--- src/rtl/t_ff_toggle_arbiter_if.sv ---
// Requester-side handshake bundle for the shared T flip-flop arbiter.
// The arbiter takes the slave view; requester logic takes the master view.
interface t_ff_toggle_arbiter_if #(
   parameter int NREQ  = 4,
   parameter int CNT_W = 4
);
   logic [NREQ-1:0]       req;
   logic [NREQ*CNT_W-1:0] cnt_in;
   logic [NREQ-1:0]       gnt;
   logic [NREQ-1:0]       done;

   modport master (
      output req,
      output cnt_in,
      input  gnt,
      input  done
   );

   modport slave (
      input  req,
      input  cnt_in,
      output gnt,
      output done
   );
endinterface

--- src/rtl/t_ff_toggle_arbiter.sv ---
// Round-robin arbiter that lends one external T flip-flop to NREQ requesters,
// pulses t for the granted count and tracks q with a shadow model.
module t_ff_toggle_arbiter #(
   parameter int NREQ  = 4,
   parameter int CNT_W = 4
) (
   input  logic                  clk,
   input  logic                  rst_n,
   t_ff_toggle_arbiter_if.slave  bus,
   output logic                  t,
   input  logic                  q_in,
   output logic                  q_exp,
   output logic                  err,
   output logic                  busy
);
   localparam int PTR_W = (NREQ > 1) ? $clog2(NREQ) : 1;

   typedef enum logic [1:0] {IDLE, TOGGLE, DONE} state_t;

   state_t             state_reg;
   logic [PTR_W-1:0]   ptr_reg;
   logic [PTR_W-1:0]   sel_reg;
   logic [PTR_W-1:0]   sel_next;
   logic [CNT_W-1:0]   remaining_reg;
   logic [NREQ-1:0]    gnt_reg;
   logic [NREQ-1:0]    done_reg;
   logic               t_reg;
   logic               q_exp_reg;
   logic               err_reg;
   logic               busy_reg;

   logic [CNT_W-1:0]   cnt_arr  [NREQ];
   logic [PTR_W-1:0]   cand_idx [NREQ];
   logic [NREQ-1:0]    cand_hit;

   // Candidate gi is the requester gi places above the pointer, wrapped modulo NREQ.
   for (genvar gi = 0; gi < NREQ; gi++) begin : g_cand
      logic [PTR_W:0] sum;
      assign sum          = {1'b0, ptr_reg} + (PTR_W+1)'(gi);
      assign cand_idx[gi] = (sum >= (PTR_W+1)'(NREQ)) ? PTR_W'(sum - (PTR_W+1)'(NREQ))
                                                      : PTR_W'(sum);
      assign cand_hit[gi] = bus.req[cand_idx[gi]];
      assign cnt_arr[gi]  = bus.cnt_in[gi*CNT_W +: CNT_W];
   end

   always_comb begin
      sel_next = ptr_reg;
      for (int k = NREQ - 1; k >= 0; k--) begin
         if (cand_hit[k]) sel_next = cand_idx[k];
      end
   end

   always_ff @(posedge clk or negedge rst_n) begin
      if (!rst_n) begin
         state_reg     <= IDLE;
         ptr_reg       <= '0;
         sel_reg       <= '0;
         remaining_reg <= '0;
         gnt_reg       <= '0;
         done_reg      <= '0;
         t_reg         <= 1'b0;
         q_exp_reg     <= 1'b0;
         err_reg       <= 1'b0;
         busy_reg      <= 1'b0;
      end else begin
         q_exp_reg <= q_exp_reg ^ t_reg;
         if (q_in != q_exp_reg) err_reg <= 1'b1;

         case (state_reg)
            IDLE: begin
               if (|bus.req) begin
                  sel_reg       <= sel_next;
                  gnt_reg       <= {{(NREQ-1){1'b0}}, 1'b1} << sel_next;
                  remaining_reg <= cnt_arr[sel_next];
                  busy_reg      <= 1'b1;
                  if (cnt_arr[sel_next] == '0) begin
                     t_reg     <= 1'b0;
                     state_reg <= DONE;
                  end else begin
                     t_reg     <= 1'b1;
                     state_reg <= TOGGLE;
                  end
               end
            end
            TOGGLE: begin
               remaining_reg <= remaining_reg - CNT_W'(1);
               if (remaining_reg == CNT_W'(1)) begin
                  t_reg     <= 1'b0;
                  state_reg <= DONE;
               end
            end
            DONE: begin
               // First edge in DONE raises the pulse, the next one retires the grant.
               if (done_reg == '0) begin
                  done_reg <= gnt_reg;
               end else begin
                  done_reg  <= '0;
                  gnt_reg   <= '0;
                  busy_reg  <= 1'b0;
                  ptr_reg   <= (sel_reg == PTR_W'(NREQ - 1)) ? '0 : sel_reg + PTR_W'(1);
                  state_reg <= IDLE;
               end
            end
            default: state_reg <= IDLE;
         endcase
      end
   end

   assign bus.gnt  = gnt_reg;
   assign bus.done = done_reg;
   assign t        = t_reg;
   assign q_exp    = q_exp_reg;
   assign err      = err_reg;
   assign busy     = busy_reg;
endmodule
--- src/flat_wrapper.sv ---
// flat-port wrapper written by rule: the top's interface ports become plain ports
module t_ff_toggle_arbiter_flat 
#(
   parameter int NREQ  = 4,
   parameter int CNT_W = 4
)
  (clk, rst_n, t, q_in, q_exp, err, busy, bus_req, bus_cnt_in, bus_gnt, bus_done);
  t_ff_toggle_arbiter_if #(.NREQ(NREQ), .CNT_W(CNT_W)) bus_i ();
  input  logic clk;
  input  logic rst_n;
  output logic t;
  input  logic q_in;
  output logic q_exp;
  output logic err;
  output logic busy;
  input wire logic [$bits(bus_i.req)-1:0] bus_req;
  input wire logic [$bits(bus_i.cnt_in)-1:0] bus_cnt_in;
  output wire logic [$bits(bus_i.gnt)-1:0] bus_gnt;
  output wire logic [$bits(bus_i.done)-1:0] bus_done;
  assign bus_i.req = bus_req;
  assign bus_i.cnt_in = bus_cnt_in;
  assign bus_gnt = bus_i.gnt;
  assign bus_done = bus_i.done;
  t_ff_toggle_arbiter #(.NREQ(NREQ), .CNT_W(CNT_W)) u_core (.clk(clk), .rst_n(rst_n), .bus(bus_i), .t(t), .q_in(q_in), .q_exp(q_exp), .err(err), .busy(busy));
endmodule
--- config.mk ---
export PLATFORM = ihp-sg13g2
export DESIGN_NAME = t_ff_toggle_arbiter_flat
export DESIGN_NICKNAME = d
export VERILOG_FILES = /design/src/rtl/t_ff_toggle_arbiter_if.sv /design/src/rtl/t_ff_toggle_arbiter.sv /design/src/flat_wrapper.sv
export SDC_FILE = /design/constraint.sdc
export NUM_CORES = 1
export LEC_CHECK = 0
export BUFFER_PORTS_ARGS = -buffer_cell sg13g2_buf_4
export CAP_MARGIN = 20
export CORE_MARGIN = 24
export CORE_UTILIZATION = 52
export CTS_BUF_LIST = sg13g2_buf_4 sg13g2_buf_8 sg13g2_buf_16
export CTS_CLUSTER_SIZE = 4
export DETAILED_ROUTE_END_ITERATION = 10
export PLACE_DENSITY = 0.82
export SYNTH_ARGS = -nofsm -noshare
export SYNTH_HDL_FRONTEND = slang
export SYNTH_SLANG_ARGS = --single-unit
--- constraint.sdc ---
create_clock -name clk -period 2.1 [get_ports clk]
set_clock_uncertainty 0.15 [all_clocks]
set_input_delay 0.525 -clock clk [delete_from_list [all_inputs] [get_ports clk]]
set_output_delay 0.525 -clock clk [all_outputs]
set_load 0.05 [all_outputs]
# After elaboration in Yosys (flattened, before gate mapping)
# Index checks and enable logic that the tools add are counted.
[totals]
reg_bits = 22
word_cells = 90
[classes]
n_addsub = 9
n_lt_le_gt_ge = 9
n_eq_ne = 8
shift = 1
mux = 37
n_bitwise = 3
n_reduce_logical = 13
[ops]
columns = ["operator", "count"]
rows = [
  ["2-bit two-way mux", 13],
  ["4-bit two-way mux", 5],
  ["4-bit case mux with 2 select lines", 2],
  ["3-bit >= comparator, second input constant", 4],
  ["2-bit by 3-bit less-than comparator with 1-bit output, second input constant", 4],
  ["1-bit two-way mux", 9],
  ["3-bit AND reduction", 3],
  ["1-bit binary-select mux with 2-bit select", 4],
  ["4-bit binary-select mux with 2-bit select", 1],
  ["4-bit zero test", 2],
  ["2-bit AND reduction", 4],
  ["2-bit by 1-bit subtractor with 2-bit output, second input constant", 4],
  ["2-bit by 2-bit adder with 3-bit output, second input constant", 2],
  ["2-bit case mux with 3 select lines", 1],
  ["2-bit == test, second input constant", 2],
  ["4-bit by 1-bit == test with 1-bit output, second input constant", 1],
  ["2-bit by 1-bit inequality test with 1-bit output, second input constant", 2],
  ["1-bit case mux with 2 select lines", 2],
  ["2-bit nonzero test", 2],
  ["4-bit OR reduction", 1],
  ["1-bit by 2-bit left shift with 4-bit output, first input constant", 1],
  ["4-bit by 1-bit subtractor with 4-bit output, second input constant", 1],
  ["2-bit by 1-bit adder with 3-bit output, second input constant", 1],
  ["2-bit by 3-bit >= comparator with 1-bit output, second input constant", 1],
  ["8 further kinds", 8],
]

# Depth between registers and ports, before layout
# Gate-level depths: netlist (run 1).
[depth]
depth_word = 17
ltp_mapped = 7
depth_no_buf = 6

# Worst setup path after synthesis (run 1)
# No wires, ideal clock.
[synth_timing]
kind = "input -> register"
startpoint = "in bus_req[2]"
endpoint = "reg u_core.state_reg[1]"
setup_ns = 0.123
arrival_ns = 1.491
required_ns = 1.827
slack_ns = 0.336
stages = 7
path_cell_list = "nor2b_2 -> nand2b_1 -> a221oi_1 -> buf_4 -> mux4_1 -> or4_1 -> a21oi_2"
[synth_via]
elab_chain_len = 14
[synth_rtl]
columns = ["element", "line", "rtl"]
rows = [
  ["start, declared", "flat_wrapper.sv:16", "input wire logic [$bits(bus_i.req)-1:0] bus_req;"],
  ["1-bit binary-select mux with 2-bit select", "t_ff_toggle_arbiter.sv:42", "assign cand_hit[gi] = bus.req[cand_idx[gi]];"],
  ["1-bit two-way mux (implied by the code)", "t_ff_toggle_arbiter.sv:42", ""],
  ["2-bit two-way mux (4 in a row)", "t_ff_toggle_arbiter.sv:49", "if (cand_hit[k]) sel_next = cand_idx[k];"],
  ["2-bit inverter with 3-bit output (implied by the code)", "t_ff_toggle_arbiter.sv:76", "if (cnt_arr[sel_next] == '0) begin"],
  ["4-bit binary-select mux with 2-bit select", "t_ff_toggle_arbiter.sv:76", ""],
  ["4-bit two-way mux (implied by the code) (2 in a row)", "t_ff_toggle_arbiter.sv:76", ""],
  ["4-bit zero test", "t_ff_toggle_arbiter.sv:76", ""],
  ["2-bit two-way mux", "t_ff_toggle_arbiter.sv:76", ""],
  ["2-bit two-way mux", "t_ff_toggle_arbiter.sv:71", "if (|bus.req) begin"],
  ["2-bit case mux with 3 select lines", "t_ff_toggle_arbiter.sv:69", "case (state_reg)"],
  ["end signal, assigned", "t_ff_toggle_arbiter.sv:78", "state_reg <= DONE;"],
  ["end signal, assigned", "t_ff_toggle_arbiter.sv:81", "state_reg <= TOGGLE;"],
  ["end signal, assigned", "t_ff_toggle_arbiter.sv:89", "state_reg <= DONE;"],
  ["end, declared", "t_ff_toggle_arbiter.sv:20", "state_t state_reg;"],
]
# Several ways; a longest one is shown, not always the timed one. The select of a mux whose other input is x is not followed.
# A chain may end at the register's enable or synchronous reset.

# Worst setup path in the final report (run 1)
# Ends and elaborated chain as after synthesis.

==> impl_metrics.csv, run 1 <==
group,metric,value,unit
global_route,grt_pass1_vias,1085,
hold_path,holdPathEnd,"u_core.err",
synthesis,ys_seq_elements,22,
global_route,track_usage,0.0549,
cts,clockRootBuffer,"buf_4",
die,fp.dieH,112,um
route,drt-vias-per-instance,6.20,
finish,nNetsFinal,194,
place,portBuffers,34,
timing,fin_ws,0.298,ns
route,drt-total-wl,4580,um
die,core_area,3860,um2
timing,maxSlewViolCount,0,
job,drv_cap,0,
synthesis,synth_area_leaders,"dfrbpq_1 50%, o21ai_1 8.1%, mux4_1 7.1%, nand2_1 4.8%, a21oi_1 3.8%",
hold_path,hp-start,"u_core.err",
finish,fillCellCount,181,
synthesis,yosysWarnings,1,
die,num_rows,16,
place,place_congestion,0.566,
synthesis,syn_area_per_cell,16.8,um2
cts,insertion_delay,0.19,ns
power_and_ir_drop,p_leak,92.1,nW
synthesis,synth_comb_area_leader,"simple AND/OR/NAND/NOR gates",
synthesis,netlist_area,2140,um2
worst_setup_path,cp_data_required_time,2.02,ns
finish,area_delta_synth_final,27.3,%
route,dr.pass1.iters,4,
synthesis,yosys.area.top_type,"dfrbpq_1",
worst_setup_path,end_kind,"flop",
hold_path,min_path_type,"flop to flop",
timing,drv_fanout,0,
cts,clockBufferDepth,2,
cts,cts-resized-gates,0,
worst_setup_path,crit_type,"input pin to flop",
finish,insertedDiodeCount,0,
worst_setup_path,cp.arrival,1.72,ns
cts,cts_tree,"built",
timing,max_freq,555,MHz
synthesis,synth_cell_types,23,
timing,relSlewSlack,0.890,
synthesis,yosysTopAreaCellShare,0.505,
worst_setup_path,r2r_slack,0.47,ns
worst_setup_path,r2r_cells,7,
synthesis,ys_seq_area_frac,0.505,
die,dieArea,12600,um2
global_route,grt_overflow,0,
synthesis,synthCells,127,
synthesis,synthXorXnorAreaFrac,0.0204,
cts,cts.clk_slew.worst_paths,0.05,ns
global_route,grt_max_degree,9,
cts,holdBufCountCts,0,
cts,cts_sinks,22,
timing,worst_pin_slew,0.276,ns
worst_setup_path,setup.worst_path.start_class,"input pin",
die,num_tap_cells,0,
power_and_ir_drop,powerDensity,671,nW/um2
cts,numCtsBuffers,5,
die,start_util,0.553,
outcome,status,"finished, final reports clean",
timing,setup_violations,0,
route,drt-initial-drc-count,66,
synthesis,syn-num-nets,150,
timing,grt_setup_unrepaired,"false",
synthesis,synth_compound_area_frac,0.170,
worst_setup_path,crit_fanout,6,
finish,drive_gt1_frac,0.251,
worst_setup_path,worst_r2r_endpoint,"u_core.state_reg[1]",
place,dp_slack,0.107,ns
worst_setup_path,reg2reg_from,"u_core.ptr_reg[1]",
cts,cts_max_level,2,
die,fp.dieW,112,um
timing,fin_setup_tns,0,ns
power_and_ir_drop,ir_drop,7.37,mV
synthesis,synthMuxAreaShare,0.0714,
synthesis,synthSimpleGateAreaFrac,0.183,
route,wl_per_cell,26.8,um
global_route,antenna_found_initial,0,
cts,post-cts-setup-buffers,0,
place,hpwlAfterDp,3750,um
timing,hold_viol,0,
route,vias,1061,
route,drc,0,
global_route,grt_first_pass_wirelength,7350,um
route,ant_nets,0,
timing,fin_crit_sh,0.858,
timing,post-route-min-period,1.80,ns
die,io_pins,35,
hold_path,whs_path_depth,1,
-- cells in the final DEF, fill, tap and decap left out --
master and n:
a21oi_2 2, xor2_1 1, a221oi_1 1, buf_4 39
nand3_1 2, mux4_1 4, nor4_2 1, xnor2_1 2
nor2b_2 1, inv_1 15, nor2b_1 2, or4_1 1
nand2_1 14, nor2_1 10, nor4_1 2, nor3_1 1
o21ai_1 19, a22oi_1 6, dfrbpq_1 22, nand2b_1 8
a21oi_1 9, or2_1 3, buf_1 6
-- metal layers --
layer,wire [um],global-route usage
Metal5,0,0
Metal2,2320,0.135
Metal3,2120,0.0902
Metal4,133,0
-- cell families after synthesis --
logic type,Yosys count
compound gates,37
xor+xnor,3
buf+inv,16
flops,22
mux,4
simple gates,45
-- critical path, stage by stage --
cell and delay, ns:
buf_4 0.06, nor2b_2 0.08, nand2b_1 0.08, a221oi_1 0.15
buf_1 0.22, mux4_1 0.31, or4_1 0.23, a21oi_2 0.06
-- stage by stage --
stage	instances	instance area (um2)	util	total power [W]	hold WS (ns)
final	171	2720	0.704	0.00182	0.146
after detailed placement	164	2630	0.682	0.00164	0.132
after global placement	164	2630	0.682	0.00162	0.124
after floorplan	127	2140	-	0.00142	0.120
after CTS	171	2720	0.704	0.00183	0.146
after global routing	171	2720	0.704	0.00193	0.162
-- report_power, final --
| group | internal (W) | switching, W |
|---|---|---|
| clock | 0.0000906 | 0.0000937 |
| combinational | 0.000312 | 0.000421 |
| sequential | 0.000804 | 0.000101 |
-- final cells by class --
cell class	instances	area (um2)	share of cell area
Multi-Input combinational cell	89	949	0.349
Timing Repair Buffer	40	537	0.198
Clock inverter	2	10.9	0.00401
Clock buffer	5	72.6	0.0267
Inverter	13	70.8	0.0260
Sequential cell	22	1080	0.397
-- cell usage after synthesis --
| library cell | number |
|---|---|
| a21oi_1 | 9 |
| a21oi_2 | 2 |
| a221oi_1 | 1 |
| a22oi_1 | 6 |
| buf_2 | 1 |
| buf_4 | 2 |
| dfrbpq_1 | 22 |
| inv_1 | 13 |
| mux4_1 | 4 |
| nand2_1 | 14 |
| nand2b_1 | 8 |
| nand3_1 | 2 |
| nor2_1 | 10 |
| nor2b_1 | 2 |
| nor2b_2 | 1 |
| nor3_1 | 1 |
| nor4_1 | 2 |
| nor4_2 | 1 |
| o21ai_1 | 19 |
| or2_1 | 3 |
| or4_1 | 1 |
| xnor2_1 | 2 |
| xor2_1 | 1 |
-- worst max path at each step --
stage,from,endpoint,slack (ns)
floorplan,bus_req[2],u_core.state_reg[1],0.34
global placement,bus_req[2],u_core.state_reg[1],0.15
detailed placement,bus_req[2],u_core.state_reg[1],0.11
CTS,bus_req[2],u_core.state_reg[1],0.31
global route,bus_req[2],u_core.t,0.26
finish,bus_req[2],u_core.state_reg[1],0.30
No activity file was read; power rests on OpenSTA's default activity.
==> run 2, diff against run 1 <==
- ABC_CLOCK_PERIOD_IN_PS: unset -> 1900
- clock period: 2.1 -> 1.9 ns (I/O delays scaled with it)
==> run 2 against run 1 <==
  * Sequential share of layout area is essentially flat
  * Register-to-register slack lost 0.15 ns
  * Utilization is essentially flat
  * First-iteration DRC count grew 91%
  * Total power grew 11%
  * Sequential cell count is the same
  * Clock-buffer cell count is the same
  * Cell count is the same
  * Critical path type unchanged
  * Largest cell class unchanged
==> impl_metrics.csv, run 2 (synthesis gave the netlist of run 1 again) <==
group,metric,value,unit
timing,fin_ws,0.216,ns
route,drc,0,
timing,fin_setup_tns,0,ns
finish,seq_area,1080,um2
cts,clockBufferDepth,2,
timing,drv_fanout,0,
timing,fin_crit_sh,0.886,
timing,hold_viol,0,
worst_setup_path,crit_type,"input pin to flop",
route,dr.pass1.iters,4,
finish,final_cell_area,2720,um2
hold_path,whs_path_depth,1,
die,num_rows,16,
finish,insertedDiodeCount,0,
finish,area_delta_synth_final,27.4,%
cts,insertion_delay,0.19,ns
finish,drive_gt1_frac,0.257,
route,drt-initial-drc-count,126,
hold_path,hp-start,"u_core.err",
die,start_util,0.553,
finish,utilization,0.704,
global_route,grt_pass1_vias,1146,
timing,maxSlewViolCount,0,
die,core_area,3860,um2
timing,relSlewSlack,0.892,
outcome,status,"finished, final reports clean",
cts,numCtsBuffers,5,
worst_setup_path,reg2reg_from,"u_core.ptr_reg[1]",
cts,clockRootBuffer,"buf_4",
timing,max_freq,594,MHz
worst_setup_path,crit_start,"bus_req[2]",
place,portBuffers,34,
cts,cts.clk_slew.worst_paths,0.04,ns
route,wl_per_cell,27.0,um
die,fp.dieH,112,um
cts,cts-resized-gates,0,
worst_setup_path,cp.arrival,1.60,ns
route,drt-total-wl,4610,um
finish,layout_common_cells,"39 x buf_4, 22 x dfrbpq_1, 19 x o21ai_1, 15 x inv_1, 14 x nand2_1",
power_and_ir_drop,powerDensity,743,nW/um2
finish,mostFrequentLayoutCell,"buf_4",
route,ant_nets,0,
global_route,grt_first_pass_wirelength,7310,um
finish,multiInputGateArea,949,um2
cts,post-cts-setup-buffers,0,
worst_setup_path,setup.worst_path.start_class,"input pin",
finish,nNetsFinal,194,
cts,holdBufCountCts,0,
place,place_congestion,0.567,
die,fp.dieW,112,um
timing,worst_pin_slew,0.271,ns
worst_setup_path,cp_data_required_time,1.81,ns
global_route,grt_max_degree,9,
timing,setup_violations,0,
worst_setup_path,crit_fanout,6,
route,vias,1063,
global_route,track_usage,0.0533,
place,hpwlAfterDp,3780,um
worst_setup_path,end_kind,"flop",
place,place_area,2640,um2
cts,cts_max_level,2,
die,num_tap_cells,0,
global_route,grt_overflow,0,
hold_path,min_path_type,"flop to flop",
timing,grt_setup_unrepaired,"false",
worst_setup_path,r2r_cells,7,
global_route,antenna_found_initial,0,
timing,post-route-min-period,1.68,ns
power_and_ir_drop,p_leak,94.5,nW
cts,cts_tree,"built",
timing,hold_ws,0.150,ns
place,dp_slack,0.0354,ns
job,drv_cap,0,
finish,fillCellCount,164,
cts,cts_sinks,22,
route,drt-vias-per-instance,6.22,
power_and_ir_drop,ir_drop,6.58,mV
die,io_pins,35,
die,dieArea,12600,um2
[run 2: stage by stage]
| step | total power (W) | std cells |
|---|---|---|
| final | 0.00202 | 171 |
| after global routing | 0.00213 | 171 |
| after CTS | 0.00202 | 171 |
| after detailed placement | 0.00182 | 164 |
| after global placement | 0.00179 | 164 |
| after floorplan | 0.00157 | 127 |
[run 2: final timing paths]
| check | to | slack, ns |
|---|---|---|
| max in group asynchronous | u_core.q_exp | 0.96 |
| worst max-delay path | u_core.t | 0.22 |
| worst max register to register | u_core.t | 0.32 |
| min in group asynchronous | u_core.bus.gnt[0] | 0.34 |
| worst min register to register | u_core.err | 0.15 |
| worst min-delay path | u_core.err | 0.15 |
[run 2: worst max-delay path, stage by stage]
cell	delay (ns)
buf_4	0.06
nor2b_2	0.08
nand2b_1	0.08
a221oi_1	0.15
buf_2	0.17
mux4_1	0.28
nor4_2	0.20
o21ai_1	0.09
[run 2: report_power, final]
group / switching (W) / internal, W
sequential: 0.000111 / 0.000889
clock: 0.000101 / 0.000100
combinational: 0.000474 / 0.000346
[run 2: area by class of cell]
cell class	count	share of cell area
Clock buffer	5	0.0267
Clock inverter	2	0.00400
Multi-Input combinational cell	89	0.349
Sequential cell	22	0.396
Timing Repair Buffer	40	0.198
Inverter	13	0.0260
[run 2: layer usage]
layer | vias up | global-route usage | wire length, um
Metal5 | - | 0 | 0
Metal4 | 0 | 0.000763 | 116
Metal3 | 24 | 0.0870 | 2060
Metal2 | 488 | 0.130 | 2430
Metal1 | 551 | - | -
